$ cat src/rtl/gshare_predictor.sv
// rtl/gshare_predictor.sv - gshare branch predictor: GHR plus PHT of 2-bit saturating counters
module gshare_predictor #(
    parameter int                HIST_W     = 10,
    parameter int                INDEX_MODE = 1,
    parameter logic [HIST_W-1:0] RESET_HIST = '1
) (
    input  logic              clk,
    input  logic              rst_n,
    input  logic              lookup_valid,
    input  logic [31:0]       lookup_pc,
    input  logic [31:0]       lookup_inst,
    output logic              pred_taken,
    output logic [HIST_W-1:0] pred_idx,
    output logic [HIST_W-1:0] pred_hist,
    input  logic              resolve_valid,
    input  logic [HIST_W-1:0] resolve_idx,
    input  logic [HIST_W-1:0] resolve_hist,
    input  logic              resolve_taken,
    input  logic              resolve_mispredict,
    output logic              ready
);

    localparam int                PHT_N    = 1 << HIST_W;
    localparam logic [HIST_W-1:0] LAST_IDX = '1;
    localparam logic [6:0]        OP_BRANCH = 7'b1100011;

    typedef enum logic {
        ST_INIT,
        ST_RUN
    } state_t;

    state_t            state;
    state_t            state_next;
    logic [HIST_W-1:0] sweep_cnt;
    logic [HIST_W-1:0] ghr;
    logic [HIST_W-1:0] ghr_next;
    logic [HIST_W-1:0] lookup_idx;
    logic              is_branch;
    logic              sweep_done;
    logic [1:0]        pht [PHT_N];

    // Inputs only partly consumed depending on HIST_W / INDEX_MODE.
    logic unused_inputs;
    assign unused_inputs = &{1'b0, lookup_pc, lookup_inst[31:7], resolve_hist[HIST_W-1]};

    generate
        if (INDEX_MODE != 0) begin : g_gshare
            assign lookup_idx = ghr ^ lookup_pc[HIST_W+1:2];
        end else begin : g_global
            assign lookup_idx = ghr;
        end
    endgenerate

    function automatic logic [1:0] sat_update(input logic [1:0] cnt, input logic taken);
        logic [1:0] res;
        res = cnt;
        if (taken && cnt != 2'b11) begin
            res = cnt + 2'b01;
        end else if (!taken && cnt != 2'b00) begin
            res = cnt - 2'b01;
        end
        return res;
    endfunction

    always_comb begin
        ready      = (state == ST_RUN);
        pred_idx   = ready ? lookup_idx : '0;
        pred_taken = ready & pht[pred_idx][1];
        pred_hist  = ghr;
        is_branch  = lookup_valid & ready & (lookup_inst[6:0] == OP_BRANCH);
        sweep_done = (state == ST_INIT) && (sweep_cnt == LAST_IDX);
    end

    always_comb begin
        state_next = state;
        ghr_next   = ghr;
        case (state)
            ST_INIT: begin
                if (sweep_done) begin
                    state_next = ST_RUN;
                    ghr_next   = RESET_HIST;
                end
            end
            ST_RUN: begin
                // Recovery wins over the speculative shift of a same-cycle branch.
                if (resolve_valid && resolve_mispredict) begin
                    ghr_next = {resolve_hist[HIST_W-2:0], resolve_taken};
                end else if (is_branch) begin
                    ghr_next = {ghr[HIST_W-2:0], pred_taken};
                end
            end
            default: state_next = ST_INIT;
        endcase
    end

    always_ff @(posedge clk) begin
        if (!rst_n) begin
            state     <= ST_INIT;
            sweep_cnt <= '0;
            ghr       <= RESET_HIST;
        end else begin
            state <= state_next;
            ghr   <= ghr_next;
            if (state == ST_INIT && !sweep_done) begin
                sweep_cnt <= sweep_cnt + 1'b1;
            end
        end
    end

    // Table has no reset; the init sweep rewrites every entry after each reset.
    always_ff @(posedge clk) begin
        if (rst_n) begin
            if (state == ST_INIT) begin
                pht[sweep_cnt] <= 2'b01;
            end else if (resolve_valid) begin
                pht[resolve_idx] <= sat_update(pht[resolve_idx], resolve_taken);
            end
        end
    end

endmodule

$ cat config.mk
export PLATFORM = asap7
export DESIGN_NAME = gshare_predictor
export DESIGN_NICKNAME = d
export VERILOG_FILES = /design/src/rtl/gshare_predictor.sv
export SDC_FILE = /design/constraint.sdc
export NUM_CORES = 2
export LEC_CHECK = 0
export BUFFER_PORTS_ARGS = -buffer_cell BUFx2_ASAP7_75t_R
export CAP_MARGIN = 20
export CELL_PAD_IN_SITES_DETAIL_PLACEMENT = 0
export CELL_PAD_IN_SITES_GLOBAL_PLACEMENT = 1
export CORE_MARGIN = 1
export CORE_UTILIZATION = 54
export CORNER = BC
export DETAILED_ROUTE_END_ITERATION = 10
export GPL_TIMING_DRIVEN = 1
export PLACE_DENSITY = 0.87
export SYNTH_ARGS = -nofsm -noshare
export SYNTH_HDL_FRONTEND = slang
export SYNTH_SLANG_ARGS = --single-unit
$ cat constraint.sdc
# times in ps, capacitances in fF
create_clock -name clk -period 1210 [get_ports clk]
set_input_delay 121 -clock clk [delete_from_list [all_inputs] [get_ports clk]]
set_output_delay 121 -clock clk [all_outputs]
set_load 2 [all_outputs]
$ cat asap7_excerpts/config.mk
# Excerpt of asap7/config.mk
# The design's config.mk overrides what is set with ?=.
export DONT_USE_CELLS          = *x1p*_ASAP7* *xp*_ASAP7*
export DONT_USE_CELLS          += SDF* ICG*
export IO_PLACER_H             ?= M4
export IO_PLACER_V             ?= M5
export MIN_ROUTING_LAYER       ?= M2
export MIN_CLK_ROUTING_LAYER   ?= M4
export MAX_ROUTING_LAYER       ?= M7
$ cat asap7_excerpts/tech.lef
# Excerpt of asap7/lef/asap7_tech_1x_201209.lef
LAYER M1
  TYPE ROUTING ;
  DIRECTION VERTICAL ;
  PITCH 0.036 ;
  WIDTH 0.018 ;
END M1
LAYER M2
  TYPE ROUTING ;
  DIRECTION HORIZONTAL ;
  WIDTH 0.018 ;
  PITCH 0.045 0.036 ;
END M2
LAYER M3
  TYPE ROUTING ;
  DIRECTION VERTICAL ;
  PITCH 0.036 ;
  WIDTH 0.018 ;
END M3
LAYER M4
  TYPE ROUTING ;
  DIRECTION HORIZONTAL ;
  PITCH 0.048 ;
  WIDTH 0.024 ;
END M4
LAYER M5
  TYPE ROUTING ;
  DIRECTION VERTICAL ;
  PITCH 0.048 ;
  WIDTH 0.024 ;
END M5
LAYER M6
  TYPE ROUTING ;
  DIRECTION HORIZONTAL ;
  PITCH 0.064 ;
  WIDTH 0.032 ;
END M6
LAYER M7
  TYPE ROUTING ;
  DIRECTION VERTICAL ;
  PITCH 0.064 ;
  WIDTH 0.032 ;
  TYPE ROUTING ;
  DIRECTION VERTICAL ;
END M7
# Excerpt of asap7/lef/asap7sc7p5t_28_R_1x_220121a.lef
SITE asap7sc7p5t
  CLASS CORE ;
  SIZE 0.054 BY 0.270 ;
END asap7sc7p5t
$ cat asap7_excerpts/setRC.tcl
# Excerpt of asap7/setRC.tcl
# kohm/um and fF/um, for estimates until the routed wires are extracted.
set_layer_rc -layer M2 -resistance 4.62311E-02 -capacitance 1.84542E-01
set_layer_rc -layer M3 -resistance 3.63251E-02 -capacitance 1.53955E-01
set_layer_rc -layer M4 -resistance 2.03083E-02 -capacitance 1.89434E-01
set_layer_rc -layer M5 -resistance 1.93005E-02 -capacitance 1.71593E-01
set_layer_rc -layer M6 -resistance 1.18619E-02 -capacitance 1.76146E-01
set_layer_rc -layer M7 -resistance 1.25311E-02 -capacitance 1.47030E-01
set_wire_rc -signal -resistance 3.23151E-02 -capacitance 1.73323E-01
set_wire_rc -clock -resistance 5.13971E-02 -capacitance 1.44549E-01
$ cat asap7_excerpts/cells.lib
/* Parts of the Liberty data used for synthesis and timing (excerpt, values as in the source).
   Cells: for some kinds of gate, the type with the most instances after synthesis. It also covers
   part of the worst setup path after layout. Delay tables are given for some arcs of that path. The
   other tables are samples, cut to their first index points. Units and nominal conditions, the same
   in each file, are given once. Other cells, attributes and tables are omitted. */
/* asap7/lib/NLDM/asap7sc7p5t_INVBUF_RVT_FF_nldm_220122.lib.gz */
library (asap7sc7p5t_INVBUF_RVT_FF_nldm_211120) {
  delay_model : table_lookup;
  capacitive_load_unit (1,ff);
  leakage_power_unit : "1pW";
  time_unit : "1ps";
  voltage_unit : "1V";
  nom_temperature : 0;
  nom_voltage : 0.77;
  operating_conditions (PVT_0P77V_0C) {
    process : 1;
    temperature : 0;
    voltage : 0.77;
  }
  lu_table_template (delay_template_7x7_x1) {
    variable_1 : input_net_transition;
    variable_2 : total_output_net_capacitance;
  }
  cell (BUFx2_ASAP7_75t_R) {
    area : 0.0729;
    pin (Y) {
      direction : output;
      function : "A";
      max_capacitance : 92.16;
      timing () {
        related_pin : "A";
        timing_sense : positive_unate;
        timing_type : combinational;
        cell_fall (delay_template_7x7_x1) {
          index_1 ("5, 10, 20, 40, 80, 160, 320");
          index_2 ("1.44, 2.88, 5.76, 11.52, 23.04, 46.08, 92.16");
          values ( \
            "13.3951, 15.6055, 19.421, 26.363, 39.8217, 66.6058, 120.096", \
            "15.033, 17.2451, 21.0313, 27.9712, 41.4448, 68.2199, 121.71", \
            "18.1586, 20.3794, 24.1683, 31.066, 44.5322, 71.325, 124.821", \
            "22.9131, 25.2633, 29.1814, 36.1697, 49.6531, 76.4239, 129.922", \
            "29.5341, 32.0679, 36.0939, 43.2757, 56.7233, 83.4518, 136.725", \
            "38.7051, 41.5085, 45.8997, 53.2235, 66.7106, 93.3994, 146.873", \
            "51.8613, 55.0698, 59.9474, 67.7138, 81.4166, 108.192, 161.789" \
          );
        }
      }
    }
    pin (A) {
      direction : input;
      capacitance : 0.577042;
    }
  }
}
/* asap7/lib/NLDM/asap7sc7p5t_OA_RVT_FF_nldm_211120.lib.gz */
library (asap7sc7p5t_OA_RVT_FF_nldm_211120) {
  cell (OA21x2_ASAP7_75t_R) {
    area : 0.10206;
    leakage_power () {
      value : 118.393;
    }
    pin (Y) {
      direction : output;
      function : "(A1 * B) + (A2 * B)";
      max_capacitance : 92.16;
    }
    pin (A1) {
      direction : input;
      capacitance : 0.618357;
    }
    pin (A2) {
      direction : input;
      capacitance : 0.64849;
    }
    pin (B) {
      direction : input;
      capacitance : 0.636321;
    }
  }
}
/* asap7/lib/NLDM/asap7sc7p5t_SIMPLE_RVT_FF_nldm_211120.lib.gz */
library (asap7sc7p5t_SIMPLE_RVT_FF_nldm_250407) {
  lu_table_template (delay_template_7x7) {
    variable_1 : input_net_transition;
    variable_2 : total_output_net_capacitance;
  }
  power_lut_template (power_template_7x7) {
    variable_1 : input_transition_time;
    variable_2 : total_output_net_capacitance;
  }
  cell (NAND2x1_ASAP7_75t_R) {
    area : 0.08748;
    cell_leakage_power : 73.0228;
    leakage_power () {
      value : 73.0228;
    }
    pin (Y) {
      direction : output;
      function : "(!A) + (!B)";
      max_capacitance : 46.08;
      timing () {
        related_pin : "A";
        timing_sense : negative_unate;
        timing_type : combinational;
        cell_fall (delay_template_7x7) {
          index_1 ("5, 10, 20, 40, 80, 160, 320");
          index_2 ("0.72, 1.44, 2.88, 5.76, 11.52, 23.04, 46.08");
          values ( \
            "5.66927, 7.16922, 10.1039, 15.9125, 27.5107, 50.6501, 96.9405", \
            "6.52672, 8.19198, 11.166, 17.006, 28.6087, 51.7564, 98.1068", \
            "7.63134, 9.55224, 12.9468, 19.0134, 30.6546, 53.8143, 100.117", \
            "8.94421, 11.3913, 15.4823, 22.4075, 34.6387, 57.8623, 104.193", \
            "9.953, 13.2663, 18.6856, 27.2252, 41.2865, 65.868, 112.31", \
            "9.6086, 14.2916, 21.6946, 33.1222, 50.7565, 79.1378, 128.274", \
            "6.20106, 12.6839, 22.9249, 38.5928, 61.92, 97.5273, 154.559" \
          );
        }
      }
      internal_power () {
        related_pin : "B";
        rise_power (power_template_7x7) {
          index_1 ("5, 10");
          index_2 ("0.72, 1.44");
          values ( \
            "0.258992, 0.283162", \
            "0.236216, 0.257186" \
          );
        }
      }
    }
    pin (A) {
      direction : input;
      capacitance : 1.07898;
    }
    pin (B) {
      direction : input;
      capacitance : 1.08055;
    }
  }
  cell (OR4x1_ASAP7_75t_R) {
    area : 0.10206;
    pin (Y) {
      direction : output;
      function : "(A) + (B) + (C) + (D)";
      max_capacitance : 46.08;
      timing () {
        related_pin : "B";
        timing_sense : positive_unate;
        timing_type : combinational;
        cell_fall (delay_template_7x7) {
          index_1 ("5, 10, 20, 40, 80, 160, 320");
          index_2 ("0.72, 1.44, 2.88, 5.76, 11.52, 23.04, 46.08");
          values ( \
            "23.7375, 26.6206, 31.3224, 39.2383, 53.3601, 80.29, 133.599", \
            "24.6858, 27.5613, 32.2623, 40.1823, 54.3012, 81.2437, 134.549", \
            "26.8262, 29.6945, 34.3977, 42.3257, 56.4516, 83.3903, 136.705", \
            "30.6761, 33.656, 38.4304, 46.4657, 60.6175, 87.5741, 140.866", \
            "36.7553, 39.7957, 44.6894, 52.8877, 67.3359, 94.4555, 147.783", \
            "47.0093, 50.2154, 55.2873, 63.6032, 78.1147, 105.36, 159.013", \
            "63.9752, 67.4709, 72.9623, 81.5975, 96.3486, 123.581, 177.147" \
          );
        }
      }
    }
    pin (A) {
      direction : input;
      capacitance : 0.65693;
    }
    pin (B) {
      direction : input;
      capacitance : 0.613645;
    }
    pin (C) {
      direction : input;
      capacitance : 0.612334;
    }
    pin (D) {
      direction : input;
      capacitance : 0.630443;
    }
  }
}
/* asap7/lib/NLDM/asap7sc7p5t_SEQ_RVT_FF_nldm_220123.lib */
library (asap7sc7p5t_SEQ_RVT_FF_nldm_220123) {
  power_lut_template (passive_power_template_7x1) {
    variable_1 : input_transition_time;
  }
  cell (DFFHQNx1_ASAP7_75t_R) {
    area : 0.2916;
    leakage_power () {
      value : 150.698;
    }
    pin (QN) {
      direction : output;
      function : "IQN";
      max_capacitance : 46.08;
    }
    pin (CLK) {
      direction : input;
      capacitance : 0.52201;
      internal_power () {
        when : "(!D * !QN)";
        fall_power (passive_power_template_7x1) {
          index_1 ("5, 10");
          values ( \
            "0.729938, 0.724046" \
          );
        }
      }
    }
    pin (D) {
      direction : input;
      capacitance : 0.62135;
    }
    ff (IQN,IQNN) {
      clocked_on : "CLK";
      next_state : "!D";
    }
  }
}
### Yosys cells after proc, flatten, opt, wreduce, memory -nomap -nowiden

Memories as Yosys holds them, arrays and structs flattened.
Index checks and enable logic that the tools add are counted.

| storage, ports and cells | value |
|---|---|
| logic and storage cells | 49 |
| bits in writable memories | 2048 |
| memories kept | 1 |
| register bits | 21 |

| cells by class | value |
|---|---|
| reduce and logical (&&, ||, !) cells | 10 |
| $add $sub $neg | 3 |
| multiplexer cells | 22 |
| bitwise gates (word level) | 5 |
| equal/unequal tests | 5 |

Memories:

| memory | words | bits a word | read ports | clocked after Yosys merged registers in | write ports | RTL line | text |
|---|---|---|---|---|---|---|---|
| pht | 1024 | 2 | 2 | 0 | 1 | 40 | `logic [1:0] pht [PHT_N];` |

Operators by type and width:

| kind | number |
|---|---|
| 10-bit 2-to-1 mux | 5 |
| 10-bit one-hot mux with 2 select lines | 1 |
| 2-bit 2-to-1 mux | 6 |
| 10-bit by 1-bit adder with 10-bit output (second input constant) | 1 |
| 10-bit == test (second input constant) | 1 |
| 1-bit 2-to-1 mux | 10 |
| 10-bit XOR | 1 |
| 7-bit == test (second input constant) | 1 |
| 1-bit logical AND | 5 |
| 2-bit inequality test (second input constant) | 2 |
| 1-bit AND | 3 |
| 3-bit by 1-bit inequality test with 1-bit output (second input constant) | 1 |
| 2-bit by 1-bit adder with 2-bit output (second input constant) | 1 |
| 1-bit zero test | 2 |
| 2-bit AND reduction | 1 |
| 2-bit nonzero test | 1 |
| 2-bit OR reduction | 1 |
| 2-bit by 1-bit subtractor with 2-bit output (second input constant) | 1 |
| 1-bit NOT | 1 |

### Logic depth before layout (Yosys ltp)

An unclocked memory read counts as a cell.

| logic depth | value |
|---|---|
| depth after elaboration | 9 |
| mapped depth | 19 |
| depth with buffers taken out | 12 |

### Worst setup path before layout

Ideal clock, no wire load.

| timing path | value |
|---|---|
| kind | in2out |
| from | input port lookup_pc[5] |
| to | output port pred_taken |
| path buffers | 1 |
| path slack | 684.5 ps |
| stages on the path | 13 |
| data required time | 1089.0 ps |
| arrival time | 404.5 ps |
| cell sequence | XOR2x2 OR2x2 BUFx2 INVx1 AND2x2 OA211x2 OA211x2 OR4x1 AO21x1 OA31x2 OR5x1 NAND2x1 AND2x2 |

| on the way | value |
|---|---|
| longest elaborated chain between the ends | 4 |

RTL lines:

| item | RTL line | text |
|---|---|---|
| start: declaration | 10 | `input logic [31:0] lookup_pc,` |
| 10-bit XOR | 48 | `assign lookup_idx = ghr ^ lookup_pc[HIST_W+1:2];` |
| 10-bit 2-to-1 mux | 67 | `pred_idx = ready ? lookup_idx : '0;` |
| memory read 1024 x 2 bit | n/a |  |
| 1-bit AND | 68 | `pred_taken = ready & pht[pred_idx][1];` |
| end: declaration | 12 | `output logic pred_taken,` |

No other way between the ends.

### Final worst setup path

| timing path | value |
|---|---|
| from | register state, in the netlist ready |
| to | output port pred_taken |

| on the way | value |
|---|---|
| longest elaborated chain between the ends | 3 |

RTL lines:

| item | RTL line | text |
|---|---|---|
| start: declaration | 32 | `state_t state;` |
| start signal: assignment | 102 | `state <= state_next;` |
| 10-bit 2-to-1 mux | 67 |  |
| memory read 1024 x 2 bit | n/a |  |
| 1-bit AND * | 68 |  |

Mark *: on every way between the ends. The rest lies on a longest branch, timed or not.

### Cells and area after synthesis, for the excerpt's cell types

Cells by type:

| library cell | number | area (um^2) |
|---|---|---|
| NAND2x1 | 2748 | 240.395 |
| OA21x2 | 2220 | 226.573 |
| DFFHQNx1 | 2069 | 603.320 |
| BUFx2 | 1247 | 90.906 |
| OR4x1 | 134 | 13.676 |
| other types (37) | 6359 | 607.694 |
| total | 14777 | 1782.565 |

### Worst setup path after layout, arc by arc

With extracted wires. A load is pins plus wire; the timer also models wire resistance, so a delay can differ from the table's value at that load.

| start of the path | value |
|---|---|
| kind | reg2out |
| launch clock arrival | 104.1 ps |

Arcs:

| library cell | pins | transitions | wire delay to the input (ps) | input transition (ps) | fanout | load (fF) | cell delay (ps) |
|---|---|---|---|---|---|---|---|
| DFFHQNx3 | CLK -> QN | rise -> rise | 0.0 | 13.2 | 23 | 22.14 | 72.0 |
| INVx3 | A -> Y | rise -> fall | 7.3 | 68.1 | 35 | 37.65 | 46.6 |
| NAND2x2 | A -> Y | fall -> rise | 12.4 | 90.7 | 20 | 25.84 | 63.9 |
| BUFx3 | A -> Y | rise -> rise | 13.6 | 116.6 | 55 | 59.00 | 48.9 |
| BUFx3 | A -> Y | rise -> rise | 33.6 | 168.7 | 50 | 53.70 | 47.5 |
| OA211x2 | A2 -> Y | rise -> rise | 68.8 | 234.6 | 1 | 1.00 | 41.9 |
| AOI211x1 | B -> Y | rise -> fall | 0.1 | 14.0 | 1 | 1.04 | 9.8 |
| OR4x1 | B -> Y | fall -> fall | 0.2 | 41.1 | 1 | 1.15 | 32.6 |
| AO221x1 | B1 -> Y | fall -> fall | 0.2 | 15.7 | 1 | 5.57 | 34.8 |
| AO33x2 | B2 -> Y | fall -> fall | 1.5 | 35.1 | 1 | 1.96 | 38.4 |
| OR3x1 | A -> Y | fall -> fall | 0.4 | 13.3 | 1 | 5.12 | 32.0 |
| AOI22x1 | A1 -> Y | fall -> rise | 1.7 | 32.2 | 1 | 1.45 | 18.2 |
| NAND2x1 | A -> Y | rise -> fall | 0.2 | 21.5 | 2 | 4.84 | 16.7 |
| AND2x2 | B -> Y | fall -> fall | 1.5 | 29.5 | 1 | 1.06 | 20.4 |
| BUFx2 | A -> Y | fall -> fall | 0.1 | 8.6 | 1 | 2.22 | 15.7 |

| end of the path | value |
|---|---|
| arrival time | 785.2 ps |
| data required time | 1089.0 ps |
| path slack | 303.8 ps |

==> results.yml <==
status:
  failed_checks: "max-slew violations"
  status: "finished with violations"
grt:
  grtUsageTotal_pct: 17.5
  grt_max_degree: 146
  grt_remaining_overflow: 0
  first_global_vias: 119846
  grt_pass1_wl_um: 76100
clocking:
  cts_hold_buf: 0
  tritoncts: "done"
  clk_pin_slew_worst_paths_ps: 15
  htree_levels: 3
  root_buffer: "BUFx16f"
  cts-resized-gates: 0
  clockBufferDepth: 4
  clock_latency_ps: 107
  cts_sinks: 2069
  cts_buffers: 113
  post-cts-setup-buffer-count: 0
worst_setup_path:
  crit_required_ps: 1089
  cpMaxStageDelayCell: "DFFHQNx3"
  crit_type: "register to output pin"
  critPathArrivalTime_ps: 785
  path_cells: "INVx3 -> NAND2x2 -> BUFx3 -> BUFx3 -> OA211x2 -> AOI211x1 -> OR4x1 -> AO221x1 -> AO33x2 -> OR3x1 -> AOI22x1 -> NAND2x1 -> AND2x2 -> BUFx2"
  start_kind: "register"
  cpMostUsedCell: "BUFx3"
  cp_max_fo: 55
  critPathMaxStageDelay_ps: 72
  cp-end-kind: "output pin"
timing:
  final_hold_viol_count: 0
  holdWs_ps: 44.6
  min_period_over_period_pct: 74.9
  layout_min_cycle_time_ps: 906
  max_clock_freq_ghz: 1.10
  worst_slew_pin_slew_ps: 360
  drv_slew: 80
  rsz0062_at_grt: "no"
  tns_ps: 0
  finClkSkew_ps: 14.7
  timing.max_slew.rel_slack_pct: -12.6
  setup_violations: 0
floorplan:
  initial_core_util_pct: 54.3
  num_rows: 212
  ios: 112
  dieArea_um2: 3530
  coreArea_um2: 3290
  dieWidth_um: 59.5
  fp.dieH_um: 59.5
logic_synthesis:
  synth_top_flop_cell: "DFFHQNx1"
  yosysUniqueCellTypes: 42
  synthesis.nets: 14867
  async_flop_share_pct: 0
  syn-cell-area_um2: 1780
  avgSynthCellArea_um2: 0.121
  ys_ff_latch: 2069
  yosysSeqAreaShare_pct: 33.8
  yosys_warnings: 1
  synthCells: 14777
final_layout:
  utilization_pct: 54.3
  layout-drive-gt1-share_pct: 39.0
  area_growth_pct: 0.174
  finalInstanceArea_um2: 1790
  antenna_cells: 0
  fin_nets: 13842
detailed_routing:
  drt_iter0_markers: 3946
  routedWlPerCell_um: 3.75
  vias: 139770
  via_per_inst: 9.66
  wl_m4_um: 9590
  drt_first_pass_iters: 6
  drt_wl_total_um: 54300
  drt-m2-wl_um: 17100
  drtAntennaViolNets: 0
  drc: 0
  wl_m3_um: 25700
place:
  portBuffers: 63
  gp_congestion: 0.606
  place_area_um2: 1720
  dpl.hpwl_um: 29800
run:
  max_cap_violations: 0
power:
  power_mw: 5.56
  p_leak_nw: 1350
  powerDensity_nw_per_um2: 3110
  worst_ir_drop_vdd_mv: 2.28
hold_path:
  hold_path_class: "register to register"
-- final timing paths --
| check | startpoint | endpoint | slack [ps] | depth (start not counted) |
|---|---|---|---|---|
| worst max-delay path | ready$_SDFF_PN0_ | pred_taken | 304 | 14 |
| worst min-delay path | pht[843][0]$_DFFE_PP_ | pht[843][0]$_DFFE_PP_ | 45 | 2 |
| worst max register to register | ready$_SDFF_PN0_ | pht[810][1]$_DFFE_PP_ | 482 | 10 |
| worst min register to register | pht[843][0]$_DFFE_PP_ | pht[843][0]$_DFFE_PP_ | 45 | 2 |
-- flip-flops by register name, indices dropped and copies added, names as in the netlist --
register / count
ready: 1
sweep_cnt: 10
pred_hist: 10
pht: 2048
-- cell usage in the layout, fill, tap and decap left out, types with 13 or more instances in the layout --
master	synthesis	final
OR4x1	134	134
AO33x2	28	28
NOR2x1	14	13
NAND2x2	0	18
AO221x1	129	129
BUFx4f	5	20
OAI22x1	29	29
AND2x2	352	352
AND4x1	28	28
INVx3	0	22
AND3x1	446	446
OA21x2	2220	2220
BUFx12	0	20
OA22x2	24	24
BUFx24	0	118
INVx1	566	557
DFFHQNx1	2069	2068
OR2x2	1295	1295
BUFx2	1247	68
OR3x1	1209	1205
BUFx6f	46	66
AO32x1	17	17
OA33x2	126	126
OAI21x1	172	172
OA221x2	21	21
NAND2x1	2748	2730
AOI21x1	92	92
BUFx3	123	157
AO21x1	637	637
AOI211x1	168	168
OA211x2	780	780
-- synthesized netlist by cell type, types with 168 or more instances --
master | instances | share of area [%]
NAND2x1 | 2748 | 13
OA21x2 | 2220 | 13
DFFHQNx1 | 2069 | 34
OR2x2 | 1295 | 6.4
BUFx2 | 1247 | 5.1
OR3x1 | 1209 | 5.9
OA211x2 | 780 | 5.1
AO21x1 | 637 | 3.1
INVx1 | 566 | 1.4
AND3x1 | 446 | 2.2
AND2x2 | 352 | 1.7
OAI21x1 | 172 | 1.1
AOI211x1 | 168 | 1.6
-- per-stage QoR --
| stage | instances | setup WS [ps] |
|---|---|---|
| after detailed placement | 14274 | 349 |
| after floorplan | 14777 | 685 |
| final | 14476 | 304 |
| after CTS | 14475 | 337 |
| after global placement | 14273 | 345 |
| after global routing | 14476 | 302 |
-- report_power, final --
group	internal, mW	total [mW]	switching (mW)
logic	0.154	0.448	0.293
registers	2.57	2.57	0.00472
clock network	1.55	2.53	0.987
total	4.27	5.56	1.29
-- per-layer routing --
layer	vias up	global-route usage [%]	share of wire, %
M7	-	0.0465	0.053
M6	13	0.0899	0.11
M5	39	3.59	3.3
M4	1182	6.32	18
M3	12979	35.6	47
M2	76885	40.0	32
M1	48672	-	-
-- critical path, delay by kind of cell (launching register included) --
kind            cells  cell delay, ps
compound gates      5             143
buf+inv             4             159
flops               1              72
simple gates        5             166
-- cells by family after synthesis --
group	count (synthesis)	share of synthesized area, %
AOI/OAI and AO/OA	4464	27.7
xor gates and xnor gates	15	0.135
adders and majority gates	1	0.00736
buffers and inverters	1994	7.59
DFF	2069	33.8
and+or+nand+nor	6234	30.7
-- layout make-up --
class                      instances  area (um2)
fill                           16195        1500
multi-input combinational      10714        1050
sequential                      2069         603
clock buffer                     176        62.2
timing repair buffer             287        28.8
inverter                         567        25.1
tap                              638        18.6
clock inverter                    25        2.61
(Power assumes the default switching activity.)
